## config.mk

```make
export PLATFORM = asap7
export DESIGN_NAME = leitor_rom_estatisticas
export DESIGN_NICKNAME = d
export VERILOG_FILES = /design/src/rtl/leitor_rom_estatisticas.sv
export SDC_FILE = /design/constraint.sdc
export NUM_CORES = 1
export LEC_CHECK = 0
export BUFFER_PORTS_ARGS = -buffer_cell BUFx2_ASAP7_75t_R
export CORE_UTILIZATION = 50
export CORNER = BC
export CTS_CLUSTER_DIAMETER = 25
export DETAILED_ROUTE_END_ITERATION = 12
export GPL_ROUTABILITY_DRIVEN = 0
export PLACE_DENSITY_LB_ADDON = 0.05
export SYNTH_ARGS = -nofsm -noshare
export SYNTH_HDL_FRONTEND = slang
export SYNTH_SLANG_ARGS = --single-unit
export TNS_END_PERCENT = 50
```

## constraint.sdc

```tcl
# times in ps, capacitances in fF
create_clock -name CLK -period 490 [get_ports CLK]
set_input_delay 24.5 -clock CLK [delete_from_list [all_inputs] [get_ports CLK]]
set_output_delay 24.5 -clock CLK [all_outputs]
set_load 5 [all_outputs]
```

## src/rtl/leitor_rom_estatisticas.sv

```systemverilog
// leitor_rom_estatisticas: walks a synchronous-read ROM from address 0 and
// accumulates minimum, maximum, sum and count of the elements that come
// before the first sentinel word, or of all words if no sentinel is present.
//
// Handshake: Inicio is a request sampled on a rising edge. It is accepted
// only when the block is not scanning (Ocupado=0). Ocupado stays high while
// the scan runs. Pronto is a level that means Minimo/Maximo/Soma/Contagem
// are valid, and it stays high until the next accepted Inicio. The result
// outputs only change on the edge that completes a scan.
module leitor_rom_estatisticas #(
  parameter int                       LARGURA_DADOS = 8,
  parameter int                       LARGURA_END   = 9,
  parameter logic [LARGURA_DADOS-1:0] SENTINELA     = 8'hFF
) (
  input  logic                                 CLK,
  input  logic                                 Reset,
  input  logic                                 Inicio,
  input  logic [LARGURA_DADOS-1:0]             Dados,
  output logic [LARGURA_END-1:0]               Endereco,
  output logic [LARGURA_DADOS-1:0]             Minimo,
  output logic [LARGURA_DADOS-1:0]             Maximo,
  output logic [LARGURA_DADOS+LARGURA_END-1:0] Soma,
  output logic [LARGURA_END:0]                 Contagem,
  output logic                                 Ocupado,
  output logic                                 Pronto,
  output logic [1:0]                           Estado
);

  localparam int                 PROFUNDIDADE = 2 ** LARGURA_END;
  localparam logic [LARGURA_END:0] CNT_MAX    = (LARGURA_END+1)'(PROFUNDIDADE);

  typedef enum logic [1:0] {
    OCIOSO    = 2'd0,
    VARRE     = 2'd1,
    CONCLUIDO = 2'd2
  } estado_t;

  estado_t estado;

  // Working accumulators; only copied to the outputs when a scan completes.
  logic [LARGURA_DADOS-1:0]             acc_min;
  logic [LARGURA_DADOS-1:0]             acc_max;
  logic [LARGURA_DADOS+LARGURA_END-1:0] acc_soma;
  logic [LARGURA_END:0]                 acc_cnt;

  logic [LARGURA_DADOS-1:0]             prox_min;
  logic [LARGURA_DADOS-1:0]             prox_max;
  logic [LARGURA_DADOS+LARGURA_END-1:0] prox_soma;
  logic [LARGURA_END:0]                 prox_cnt;

  assign Estado = estado;

  // Accumulator values if the element currently on Dados is consumed.
  always_comb begin
    prox_min  = (Dados < acc_min) ? Dados : acc_min;
    prox_max  = (Dados > acc_max) ? Dados : acc_max;
    prox_soma = acc_soma + {{LARGURA_END{1'b0}}, Dados};
    prox_cnt  = acc_cnt + (LARGURA_END+1)'(1);
  end

  // Scan sequencer: address generation, accumulation and result publishing.
  always_ff @(posedge CLK) begin
    if (Reset) begin
      estado   <= OCIOSO;
      Endereco <= '0;
      Minimo   <= '0;
      Maximo   <= '0;
      Soma     <= '0;
      Contagem <= '0;
      Ocupado  <= 1'b0;
      Pronto   <= 1'b0;
      acc_min  <= '1;
      acc_max  <= '0;
      acc_soma <= '0;
      acc_cnt  <= '0;
    end else begin
      case (estado)
        OCIOSO, CONCLUIDO: begin
          // Endereco sits at 0 here, so ROM[0] is already in flight when
          // the start edge arrives and the next edge can consume it.
          Endereco <= '0;
          if (Inicio) begin
            estado   <= VARRE;
            Endereco <= (LARGURA_END)'(1);
            Ocupado  <= 1'b1;
            Pronto   <= 1'b0;
            acc_min  <= '1;
            acc_max  <= '0;
            acc_soma <= '0;
            acc_cnt  <= '0;
          end
        end

        VARRE: begin
          if (Dados == SENTINELA) begin
            // Sentinel ends the list without being counted. An empty list
            // reports 0 for both extremes rather than the seed values.
            estado   <= CONCLUIDO;
            Endereco <= '0;
            Minimo   <= (acc_cnt == '0) ? '0 : acc_min;
            Maximo   <= (acc_cnt == '0) ? '0 : acc_max;
            Soma     <= acc_soma;
            Contagem <= acc_cnt;
            Ocupado  <= 1'b0;
            Pronto   <= 1'b1;
          end else begin
            acc_min  <= prox_min;
            acc_max  <= prox_max;
            acc_soma <= prox_soma;
            acc_cnt  <= prox_cnt;
            Endereco <= Endereco + (LARGURA_END)'(1);
            if (prox_cnt == CNT_MAX) begin
              // Whole ROM consumed with no sentinel; include this element.
              estado   <= CONCLUIDO;
              Endereco <= '0;
              Minimo   <= prox_min;
              Maximo   <= prox_max;
              Soma     <= prox_soma;
              Contagem <= prox_cnt;
              Ocupado  <= 1'b0;
              Pronto   <= 1'b1;
            end
          end
        end

        default: begin
          estado   <= OCIOSO;
          Endereco <= '0;
          Ocupado  <= 1'b0;
          Pronto   <= 1'b0;
        end
      endcase
    end
  end

endmodule

```

## asap7_excerpts/config.mk

```make
# Excerpt of asap7/config.mk
# A value set with ?= is a default, which the design's own settings replace.
export DONT_USE_CELLS          = *x1p*_ASAP7* *xp*_ASAP7*
export DONT_USE_CELLS          += SDF* ICG*
export PLACE_DENSITY ?= 0.60
export MIN_ROUTING_LAYER       ?= M2
export MIN_CLK_ROUTING_LAYER   ?= M4
export MAX_ROUTING_LAYER       ?= M7
```

## asap7_excerpts/tech.lef

```lef
# Excerpt of asap7/lef/asap7_tech_1x_201209.lef
LAYER M2
  TYPE ROUTING ;
  DIRECTION HORIZONTAL ;
  WIDTH 0.018 ;
  PITCH 0.045 0.036 ;
END M2
LAYER M3
  TYPE ROUTING ;
  DIRECTION VERTICAL ;
  PITCH 0.036 ;
  WIDTH 0.018 ;
END M3
LAYER M4
  TYPE ROUTING ;
  DIRECTION HORIZONTAL ;
  PITCH 0.048 ;
  WIDTH 0.024 ;
END M4
LAYER M5
  TYPE ROUTING ;
  DIRECTION VERTICAL ;
  PITCH 0.048 ;
  WIDTH 0.024 ;
END M5
LAYER M6
  TYPE ROUTING ;
  DIRECTION HORIZONTAL ;
  PITCH 0.064 ;
  WIDTH 0.032 ;
END M6
LAYER M7
  TYPE ROUTING ;
  DIRECTION VERTICAL ;
  PITCH 0.064 ;
  WIDTH 0.032 ;
  TYPE ROUTING ;
  DIRECTION VERTICAL ;
END M7
# Excerpt of asap7/lef/asap7sc7p5t_28_R_1x_220121a.lef
SITE asap7sc7p5t
  CLASS CORE ;
  SIZE 0.054 BY 0.270 ;
END asap7sc7p5t
```

## asap7_excerpts/setRC.tcl

```tcl
# Excerpt of asap7/setRC.tcl
# Resistance in kohm and capacitance in fF, per um of wire. Final timing uses extracted values instead.
set_layer_rc -layer M2 -resistance 4.62311E-02 -capacitance 1.84542E-01
set_layer_rc -layer M3 -resistance 3.63251E-02 -capacitance 1.53955E-01
set_layer_rc -layer M4 -resistance 2.03083E-02 -capacitance 1.89434E-01
set_layer_rc -layer M5 -resistance 1.93005E-02 -capacitance 1.71593E-01
set_layer_rc -layer M6 -resistance 1.18619E-02 -capacitance 1.76146E-01
set_layer_rc -layer M7 -resistance 1.25311E-02 -capacitance 1.47030E-01
set_wire_rc -signal -resistance 3.23151E-02 -capacitance 1.73323E-01
set_wire_rc -clock -resistance 5.13971E-02 -capacitance 1.44549E-01
```

## asap7_excerpts/cells.lib

```liberty
/* An excerpt, not the whole library; the values are those that the flow read. Cells: for some kinds
   of gate, the type with the most total area after synthesis of the first run. Some cells of the
   worst setup path after layout of the first run are included. Delay tables are given for some arcs
   of that path, cut to the rows and columns near its slews and loads. Further tables are examples,
   with their first few index points only. Units and nominal conditions, the same in each file, are
   given once. Everything else is left out. */
/* asap7/lib/NLDM/asap7sc7p5t_AO_RVT_FF_nldm_211120.lib.gz */
library (asap7sc7p5t_AO_RVT_FF_nldm_211120) {
  delay_model : table_lookup;
  capacitive_load_unit (1,ff);
  leakage_power_unit : "1pW";
  time_unit : "1ps";
  voltage_unit : "1V";
  nom_temperature : 0;
  nom_voltage : 0.77;
  operating_conditions (PVT_0P77V_0C) {
    process : 1;
    temperature : 0;
    voltage : 0.77;
  }
  power_lut_template (power_template_7x7_x1) {
    variable_1 : input_transition_time;
    variable_2 : total_output_net_capacitance;
  }
  cell (AO21x1_ASAP7_75t_R) {
    area : 0.08748;
    leakage_power () {
      value : 82.0151;
    }
    pin (Y) {
      direction : output;
      function : "(A1 * A2) + (B)";
      internal_power () {
        related_pin : "B";
        when : "(!A1 * !A2)";
        rise_power (power_template_7x7_x1) {
          index_1 ("5, 10, 20");
          index_2 ("0.72, 1.44");
          values ( \
            "0.124563, 0.130423", \
            "0.118582, 0.123404", \
            "0.11508, 0.119451" \
          );
        }
      }
    }
    pin (A1) {
      direction : input;
      capacitance : 0.620008;
    }
    pin (A2) {
      direction : input;
      capacitance : 0.634173;
    }
    pin (B) {
      direction : input;
      capacitance : 0.634463;
    }
  }
}
/* asap7/lib/NLDM/asap7sc7p5t_INVBUF_RVT_FF_nldm_220122.lib.gz */
library (asap7sc7p5t_INVBUF_RVT_FF_nldm_211120) {
  cell (INVx1_ASAP7_75t_R) {
    area : 0.04374;
    leakage_power () {
      value : 32.6162;
    }
    pin (Y) {
      direction : output;
      function : "!A";
    }
    pin (A) {
      direction : input;
      capacitance : 0.683716;
    }
  }
}
/* asap7/lib/NLDM/asap7sc7p5t_OA_RVT_FF_nldm_211120.lib.gz */
library (asap7sc7p5t_OA_RVT_FF_nldm_211120) {
  cell (OA211x2_ASAP7_75t_R) {
    area : 0.11664;
    leakage_power () {
      value : 109.87;
    }
    pin (Y) {
      direction : output;
      function : "(A1 * B * C) + (A2 * B * C)";
    }
    pin (A1) {
      direction : input;
      capacitance : 0.541166;
    }
    pin (A2) {
      direction : input;
      capacitance : 0.570419;
    }
    pin (B) {
      direction : input;
      capacitance : 0.437017;
    }
    pin (C) {
      direction : input;
      capacitance : 0.447261;
    }
  }
}
/* asap7/lib/NLDM/asap7sc7p5t_SIMPLE_RVT_FF_nldm_211120.lib.gz */
library (asap7sc7p5t_SIMPLE_RVT_FF_nldm_250407) {
  lu_table_template (delay_template_7x7) {
    variable_1 : input_net_transition;
    variable_2 : total_output_net_capacitance;
  }
  cell (AND3x1_ASAP7_75t_R) {
    area : 0.08748;
    pin (Y) {
      direction : output;
      function : "(A * B * C)";
      timing () {
        related_pin : "C";
        timing_sense : positive_unate;
        timing_type : combinational;
        cell_rise (delay_template_7x7) {
          index_1 ("80, 160, 320");
          index_2 ("0.72, 1.44");
          values ( \
            "23.4045, 26.1564", \
            "27.0181, 29.9648", \
            "31.4445, 34.7351" \
          );
        }
      }
    }
    pin (A) {
      direction : input;
      capacitance : 0.653322;
    }
    pin (B) {
      direction : input;
      capacitance : 0.612447;
    }
    pin (C) {
      direction : input;
      capacitance : 0.645417;
    }
  }
  cell (AND4x1_ASAP7_75t_R) {
    area : 0.10206;
    pin (Y) {
      direction : output;
      function : "(A * B * C * D)";
      timing () {
        related_pin : "D";
        timing_sense : positive_unate;
        timing_type : combinational;
        cell_rise (delay_template_7x7) {
          index_1 ("5, 10, 20");
          index_2 ("0.72, 1.44");
          values ( \
            "21.5407, 24.4278", \
            "22.1376, 25.022", \
            "23.1777, 26.0617" \
          );
        }
      }
    }
    pin (A) {
      direction : input;
      capacitance : 0.65759;
    }
    pin (B) {
      direction : input;
      capacitance : 0.613859;
    }
    pin (C) {
      direction : input;
      capacitance : 0.612111;
    }
    pin (D) {
      direction : input;
      capacitance : 0.630056;
    }
  }
  cell (NAND2x2_ASAP7_75t_R) {
    area : 0.1458;
    pin (Y) {
      direction : output;
      function : "(!A) + (!B)";
      timing () {
        related_pin : "A";
        timing_sense : negative_unate;
        timing_type : combinational;
        cell_rise (delay_template_7x7) {
          index_1 ("10, 20, 40");
          index_2 ("23.04, 46.08");
          values ( \
            "38.3531, 68.8662", \
            "41.8539, 72.3806", \
            "48.88, 79.4439" \
          );
        }
      }
    }
    pin (A) {
      direction : input;
      capacitance : 2.09909;
    }
    pin (B) {
      direction : input;
      capacitance : 2.22176;
    }
  }
  cell (OR3x2_ASAP7_75t_R) {
    area : 0.10206;
    pin (Y) {
      direction : output;
      function : "(A) + (B) + (C)";
      timing () {
        related_pin : "B";
        timing_sense : positive_unate;
        timing_type : combinational;
        cell_rise (delay_template_7x7) {
          index_1 ("5, 10, 20, 40");
          index_2 ("1.44, 2.88");
          values ( \
            "12.0318, 14.27", \
            "13.5939, 15.8277", \
            "16.2058, 18.453", \
            "19.6986, 21.9849" \
          );
        }
        cell_fall (delay_template_7x7) {
          index_1 ("20, 40");
          index_2 ("2.88, 5.76, 11.52");
          values ( \
            "30.1221, 34.8466, 42.7785", \
            "34.3458, 39.1263, 47.0778" \
          );
        }
      }
    }
    pin (A) {
      direction : input;
      capacitance : 0.654571;
    }
    pin (B) {
      direction : input;
      capacitance : 0.613134;
    }
    pin (C) {
      direction : input;
      capacitance : 0.643408;
    }
  }
  cell (OR4x1_ASAP7_75t_R) {
    area : 0.10206;
    pin (Y) {
      direction : output;
      function : "(A) + (B) + (C) + (D)";
      timing () {
        related_pin : "A";
        timing_sense : positive_unate;
        timing_type : combinational;
        cell_fall (delay_template_7x7) {
          index_1 ("20, 40, 80");
          index_2 ("5.76, 11.52");
          values ( \
            "40.9382, 55.0602", \
            "46.0905, 60.2347", \
            "53.4889, 67.9403" \
          );
        }
      }
    }
    pin (A) {
      direction : input;
      capacitance : 0.65693;
    }
    pin (B) {
      direction : input;
      capacitance : 0.613645;
    }
    pin (C) {
      direction : input;
      capacitance : 0.612334;
    }
    pin (D) {
      direction : input;
      capacitance : 0.630443;
    }
  }
}
/* asap7/lib/NLDM/asap7sc7p5t_SEQ_RVT_FF_nldm_220123.lib */
library (asap7sc7p5t_SEQ_RVT_FF_nldm_220123) {
  lu_table_template (delay_template_7x7) {
    variable_1 : input_net_transition;
    variable_2 : total_output_net_capacitance;
  }
  power_lut_template (passive_power_template_7x1) {
    variable_1 : input_transition_time;
  }
  cell (DFFHQNx1_ASAP7_75t_R) {
    area : 0.2916;
    leakage_power () {
      value : 150.698;
    }
    pin (QN) {
      direction : output;
      function : "IQN";
      timing () {
        related_pin : "CLK";
        timing_sense : non_unate;
        timing_type : rising_edge;
        cell_fall (delay_template_7x7) {
          index_1 ("10, 20, 40");
          index_2 ("2.88, 5.76, 11.52");
          values ( \
            "43.095, 51.954, 66.7169", \
            "45.8049, 54.6668, 69.46", \
            "49.7248, 58.5865, 73.3693" \
          );
        }
      }
    }
    pin (CLK) {
      direction : input;
      capacitance : 0.52201;
      internal_power () {
        when : "(!D * !QN)";
        fall_power (passive_power_template_7x1) {
          index_1 ("5, 10");
          values ( \
            "0.729938, 0.724046" \
          );
        }
      }
    }
    pin (D) {
      direction : input;
      capacitance : 0.62135;
    }
    ff (IQN,IQNN) {
      clocked_on : "CLK";
      next_state : "!D";
    }
  }
}
```

* Use of the excerpt's cells after synthesis of the first run
Instances and area:
- DFFHQNx1 | count 97, area of all instances 28.285 sq um
- AO21x1 | count 50, area of all instances 4.374 sq um
- INVx1 | count 96, area of all instances 4.199 sq um
- OA211x2 | count 33, area of all instances 3.849 sq um
- AND3x1 | count 39, area of all instances 3.412 sq um
- AND4x1 | count 13, area of all instances 1.327 sq um
- OR3x2 | count 8, area of all instances 0.816 sq um
- OR4x1 | count 8, area of all instances 0.816 sq um
- NAND2x2 | count 2, area of all instances 0.292 sq um
- other types (35) | count 365, area of all instances 39.730 sq um
- all cells | count 711, area of all instances 87.101 sq um

* Worst setup path after layout of the first run, arc by arc
With extracted wires. A load is pins plus wire; the timer also models wire resistance, so a delay can differ from the table's value at that load.
Launch: kind reg2reg, clock arrival at the launching flip-flop 49.8 ps
Arc by arc:
- DFFHQNx1 | arc CLK->QN, transitions rise->fall, input wire delay 0.0 ps, slew at the input 22.7 ps, load capacitance 11.23 fF, arc delay 68.9 ps, arrival at the output 118.8 ps
- OR4x1 | arc A->Y, transitions fall->fall, input wire delay 0.4 ps, slew at the input 66.5 ps, load capacitance 7.16 fF, arc delay 54.0 ps, arrival at the output 173.2 ps
- OR4x2 | arc D->Y, transitions fall->fall, input wire delay 0.5 ps, slew at the input 44.2 ps, load capacitance 5.26 fF, arc delay 44.4 ps, arrival at the output 218.1 ps
- OR3x2 | arc B->Y, transitions fall->fall, input wire delay 0.4 ps, slew at the input 23.4 ps, load capacitance 5.90 fF, arc delay 35.6 ps, arrival at the output 254.1 ps
- NAND2x2 | arc A->Y, transitions fall->rise, input wire delay 0.3 ps, slew at the input 22.2 ps, load capacitance 32.48 fF, arc delay 45.5 ps, arrival at the output 299.9 ps
- AND3x1 | arc C->Y, transitions rise->rise, input wire delay 19.8 ps, slew at the input 127.4 ps, load capacitance 0.75 fF, arc delay 25.6 ps, arrival at the output 345.4 ps
- AND4x1 | arc D->Y, transitions rise->rise, input wire delay 0.1 ps, slew at the input 10.9 ps, load capacitance 0.64 fF, arc delay 21.9 ps, arrival at the output 367.3 ps
- OR3x2 | arc B->Y, transitions rise->rise, input wire delay 0.0 ps, slew at the input 10.6 ps, load capacitance 0.72 fF, arc delay 12.6 ps, arrival at the output 380.0 ps
End of the path: arrival time 380.1 ps, data required time 533.4 ps, path slack 153.4 ps

==> results of run 1 <==
[cell type report]
class,instances,share of cell area
clock buffers,15,0.0247
clock inverters,1,0.00110
inverters,96,0.0452
multi-input cells,467,0.537
flip-flops and latches,97,0.305
well taps,96,0.0302
repair buffers,72,0.0572
[power breakdown]
group | switching [mW] | total [mW] | internal, mW
Combinational | 0.0745 | 0.129 | 0.0549
Sequential | 0.0121 | 0.320 | 0.308
Clock | 0.108 | 0.232 | 0.124
[per-stage QoR]
step	worst slack (ps)	util
5_1_grt	151	0.546
2_1_floorplan	225	-
6_report	153	0.546
3_5_place_dp	154	0.531
4_1_cts	161	0.546
3_3_place_gp	159	0.531
[worst max-delay path by stage]
stage / slack [ps] / startpoint / to
finish: 153 / acc_cnt[0] / Soma[9]
global route: 151 / acc_cnt[0] / Soma[9]
CTS: 161 / acc_cnt[0] / Soma[9]
detailed placement: 154 / Dados[5] / acc_max[7]
global placement: 159 / Dados[5] / acc_max[7]
floorplan: 225 / acc_cnt[1] / Soma[9]
[registers in the layout, summed over array words and instances (netlist names)]
name and flops:
Soma 17, acc_soma 17, Contagem 10, acc_cnt 10, Endereco 9, Maximo 8
Minimo 8, acc_max 8, acc_min 8, Estado 2
[Yosys cell counts (9+ instances only)]
library cell and instances:
OR3x1 30, XNOR2x2 14, AND2x2 37, AO221x1 15, OA211x2 33, OR2x2 17, DFFHQNx1 97, BUFx2 34
OAI21x1 16, AO32x1 13, AOI21x1 26, BUFx6f 9, NOR2x1 31, AND4x1 13, AND3x1 39, OA21x2 21
NAND2x1 36, INVx1 96, AO21x1 50
[worst register-to-register path: stages (launching register included)]
cell and delay (ps):
DFFHQNx1 69, OR4x1 54, OR4x2 45, OR3x2 36
NAND2x2 46, AND3x1 45, AND4x1 22, OR3x2 13
[logic make-up (layout without fill, tap and decap cells)]
kind of cell | Yosys count | count (layout)
flops | 97 | 97
xor+xnor | 20 | 20
buf+inv | 147 | 184
simple gates | 236 | 236
fa+ha+maj | 4 | 4
compound gates | 207 | 207
[timing repair]
| action | CTS | global route |
|---|---|---|
| hold buffers | 2 | 0 |
| endpoints found under the hold margin | 2 | 0 |
| resized for setup | 0 | 0 |
[per-layer routing]
| layer | track usage | vias to the layer above | wire length [um] |
|---|---|---|---|
| M7 | 0 | - | 0 |
| M6 | 0 | 0 | 0 |
| M5 | 0.0232 | 0 | 33 |
| M4 | 0.0201 | 37 | 162 |
| M3 | 0.197 | 379 | 905 |
| M2 | 0.245 | 3593 | 804 |
| M1 | - | 2537 | - |
==> results.cfg, run 1 <==
[clocking]
cts.sinks = 97
htreeDepth = 3
clockBufferDepth = 2
post-cts-setup-buffer-count = 0
clock_latency_ps = 51
cts_tree = done
root_buffer = BUFx4
cts_buffers = 9
path_clk_slew_ps = 23

[final_layout]
area_growth_pct = 6.56
regArea_um2 = 28.3
multiInputGateArea_um2 = 49.8
drive_gt1_frac = 0.330
final-instance-count-excl-fill = 844
mostFrequentLayoutCells = 97 x DFFHQNx1, 96 x INVx1, 70 x BUFx2, 50 x AO21x1, 39 x AND3x1
fillers = 956
stdcell_area_um2 = 92.8
final_common_cell = DFFHQNx1
nets = 755
diodes = 0

[synth]
yosysTopAreaCell = DFFHQNx1
synthFlopType = DFFHQNx1
synthAdderAreaFrac = 0.00686
synthSimpleGateAreaFrac = 0.250
synth_seq_cells = 97
ys_warn_count = 1
synth_compound_gate_area_share = 0.278
synth_cells = 711
syn_nets = 723
synthXorXnorAreaFrac = 0.0368
async_flop_share = 0
synth_comb_area_leader = compound AO/OA/AOI/OAI gates
ys_types = 44
mappedNetlistArea_um2 = 87.1
synth.top_cell.area_share = 0.325
synth_area_leaders = DFFHQNx1 32%, AO21x1 5.0%, INVx1 4.8%, OA211x2 4.4%, AND3x1 3.9%
syn_area_per_cell_um2 = 0.123
yosysSeqAreaShare = 0.325

[worst_hold_path]
hold_path.class = primary input to flip-flop
worstHoldPathCells = 4
min_to = Estado[1]
min-delay-start = Inicio

[die]
fp.coreArea_um2 = 170
die_area_um2 = 231
fp.dieH_um = 15.2
start_util = 0.512
row_count = 48
die_w_um = 15.2
ios = 67

[sta]
setup_tns_ps = 0
min_period_ps = 337
period_share = 0.687
finalMaxSlewViolations = 0
finalSetupViolCount = 0
timing_hold_violations_final = 0
hold_ws_ps = 3.71
rsz0062_at_grt = no
skew_ps = 3.55
worstMarginPinSlew_ps = 145
fmax_ghz = 2.97
slew_headroom = 0.546

[critical_path]
worstSetupPathType = flip-flop to flip-flop
r2r_start = acc_cnt[0]
cp_cell_sequence = OR4x1 > OR4x2 > OR3x2 > NAND2x2 > AND3x1 > AND4x1 > OR3x2
critical-path-top-delay-family = simple AND/OR/NAND/NOR gates
slowest_stage = DFFHQNx1
path_common_cell = OR3x2
cp_data_arrival_time_ps = 380
slowest_delay_ps = 69
r2r_slack_ps = 153
cp-end-kind = flip-flop
reg2reg_to = Soma[9]
rr_worst_depth = 7
path_buf_inv = 0
path_max_fanout = 39
cp.required_ps = 533
cp.depth = 7
cp-start-kind = flip-flop

[drt]
drtPass1Iterations = 4
wl_per_cell_um = 2.26
drt_iter0_markers = 210
ant_nets = 0
route.vias.total = 6546
drt-total-wl_um = 1910
drc = 0
via_per_inst = 7.76

[place]
placed_cells = 826
portBuffers = 66
placedInstanceArea_um2 = 90.3
hpwl_um = 1310

[global_route]
grt_max_degree = 47
grt-ovfl-total = 0
grt_pass1_vias = 5908
grt_use_total = 0.100
grt_pass1_wl_um = 2980

[run_status]
status = finished, final reports clean

[power]
irDropWorstVdd_v = 0.00200
power.total_mw = 0.681
power_density_nw_per_um2 = 7340
cellLeakagePower_nw = 61.1

[flow_run]
cap_violations = 0
Note: power is estimated with default switching activity, not from simulation.
==> run 2, diff against run 1 <==
==> constraint.sdc (replaced) <==
# times in ps, capacitances in fF
create_clock -name CLK -period 350 [get_ports CLK]
set_input_delay 17.5 -clock CLK [delete_from_list [all_inputs] [get_ports CLK]]
set_output_delay 17.5 -clock CLK [all_outputs]
set_load 5 [all_outputs]
==> run 2 against run 1 <==
  * Register-to-register slack got worse by 95 ps
  * Clock skew rose by 0.34 ps
  * Highest routed layer unchanged
  * Sequential power increased by 39%
  * Maximum frequency grew 16%
  * Die area did not move
  * Wire length shrank 1.0%
==> results.cfg, run 2 (synthesis gave the netlist of run 1 again) <==
[final_layout]
mostFrequentLayoutCells = 97 x DFFHQNx1, 96 x INVx1, 73 x BUFx2, 50 x AO21x1, 39 x AND3x1
stdcell_area_um2 = 93.2
diodes = 0
nets = 764
area_growth_pct = 7.03
reg_top3 = Soma: 17 flops, acc_soma: 17 flops
final_common_cell = DFFHQNx1
regArea_um2 = 28.3
multiInputGateArea_um2 = 49.8
fillers = 950
drive_gt1_frac = 0.338

[sta]
period_share = 0.832
slew_headroom = 0.565
worstMarginPinSlew_ps = 139
min_period_ps = 291
finalMaxSlewViolations = 0
skew_ps = 3.89
rsz0062_at_grt = no
timing_hold_violations_final = 0
finalSetupViolCount = 0
setup_tns_ps = 0
fmax_ghz = 3.43

[global_route]
grt_pass1_wl_um = 3000
grt_max_degree = 57
grt-ovfl-total = 0
grt_pass1_vias = 5988
grt_use_total = 0.100

[critical_path]
path_max_fanout = 27
slowest_stage = DFFHQNx1
cp.required_ps = 393
path_common_cell = OR3x2
r2r_slack_ps = 59
reg2reg_to = Soma[9]
worstSetupPathType = flip-flop to flip-flop
cp_data_arrival_time_ps = 334
cp-start-kind = flip-flop
cp-end-kind = flip-flop
rr_worst_depth = 7
r2r_start = acc_cnt[2]
cp_cell_sequence = OR4x1 > OR4x2 > OR3x2 > NAND2x2 > AND3x1 > AND4x1 > OR3x2
slowest_delay_ps = 52

[place]
placedInstanceArea_um2 = 90.7
hpwl_um = 1300
portBuffers = 66

[power]
power.switching_mw = 0.270
switching_share = 0.293
power_density_nw_per_um2 = 9860
irDropWorstVdd_v = 0.00334
power.share.clock = 0.314
p_comb_frac = 0.202
internal_power_mw = 0.650
p_seq_frac = 0.485
cellLeakagePower_nw = 61.4

[worst_hold_path]
worstHoldPathCells = 3
min_to = acc_min[4]
hold_path.class = primary input to flip-flop
min-delay-start = Dados[4]

[flow_run]
cap_violations = 0

[clocking]
clock_latency_ps = 51
path_clk_slew_ps = 23
cts_buffers = 9
post-cts-setup-buffer-count = 0
clockBufferDepth = 2
htreeDepth = 3
root_buffer = BUFx4
cts_tree = done
cts.sinks = 97

[drt]
drtPass1Iterations = 4
m2_length_um = 773
drc = 0
route.vias.total = 6551
m4_length_um = 166
via_per_inst = 7.68
wl_per_cell_um = 2.21
drt-total-wl_um = 1890
ant_nets = 0
wl_m3_um = 912
drt_iter0_markers = 191
highest_layer = M5

[die]
ios = 67
die_w_um = 15.2
fp.dieH_um = 15.2
die_area_um2 = 231
start_util = 0.512
fp.coreArea_um2 = 170
row_count = 48

[run_status]
status = finished, final reports clean
[run 2: cell count changes in the layout (fill, tap and decap cells not counted)]
cell and delta:
BUFx3 +5, BUFx2 +3, BUFx4f +1, INVx3 +1
BUFx24 -1
[run 2: repair_timing]
| action | 4_1_cts | 5_1_grt |
|---|---|---|
| resized for setup | 0 | 0 |
| hold buffers | 6 | 0 |
| hold endpoints to repair | 8 | 0 |
[run 2: per-layer routing]
layer / GRT usage / up-vias
M7: 0 / -
M6: 0 / 0
M5: 0.0241 / 0
M4: 0.0220 / 41
M3: 0.198 / 360
M2: 0.243 / 3594
M1: - / 2556
[run 2: cell type report]
type / instances / area share
clock buffer: 14 / 0.0203
sequential: 97 / 0.303
multi-input combinational: 467 / 0.535
timing repair buffer: 81 / 0.0647
clock inverter: 2 / 0.00188
tap: 96 / 0.0300
inverter: 96 / 0.0450
[run 2: worst max-delay path by stage]
stage | from | end | slack (ps) | cells past startpoint
2_1_floorplan | acc_cnt[1] | Soma[9] | 85 | 10
3_3_place_gp | acc_cnt[2] | Contagem[5] | 62 | 7
3_5_place_dp | acc_cnt[2] | Contagem[5] | 57 | 7
4_1_cts | acc_cnt[2] | Soma[9] | 62 | 7
5_1_grt | acc_cnt[2] | Soma[14] | 51 | 7
6_report | acc_cnt[2] | Soma[9] | 59 | 7
[run 2: critical path, delay by kind of cell, from the launching register on]
| family | cells | cell delay (ps) |
|---|---|---|
| flops | 1 | 52 |
| simple gates | 7 | 225 |
[run 2: power groups by stage]
stage,Sequential [mW],Combinational [mW],Clock (mW)
final,0.446,0.185,0.288
after detailed placement,0.463,0.183,0
after floorplan,0.459,0.170,0
after global routing,0.447,0.193,0.305
after CTS,0.446,0.185,0.292
after global placement,0.463,0.182,0
[run 2: metrics by stage]
step	total power, mW	utilization	setup WS (ps)	hold WS [ps]	instances
after global placement	0.645	0.533	61.8	39.4	831
after CTS	0.923	0.548	61.7	1.62	853
after global routing	0.945	0.548	51.0	1.82	853
final	0.919	0.548	58.8	4.94	853
after floorplan	0.629	-	85.4	23.2	711
after detailed placement	0.646	0.533	56.9	39.1	831
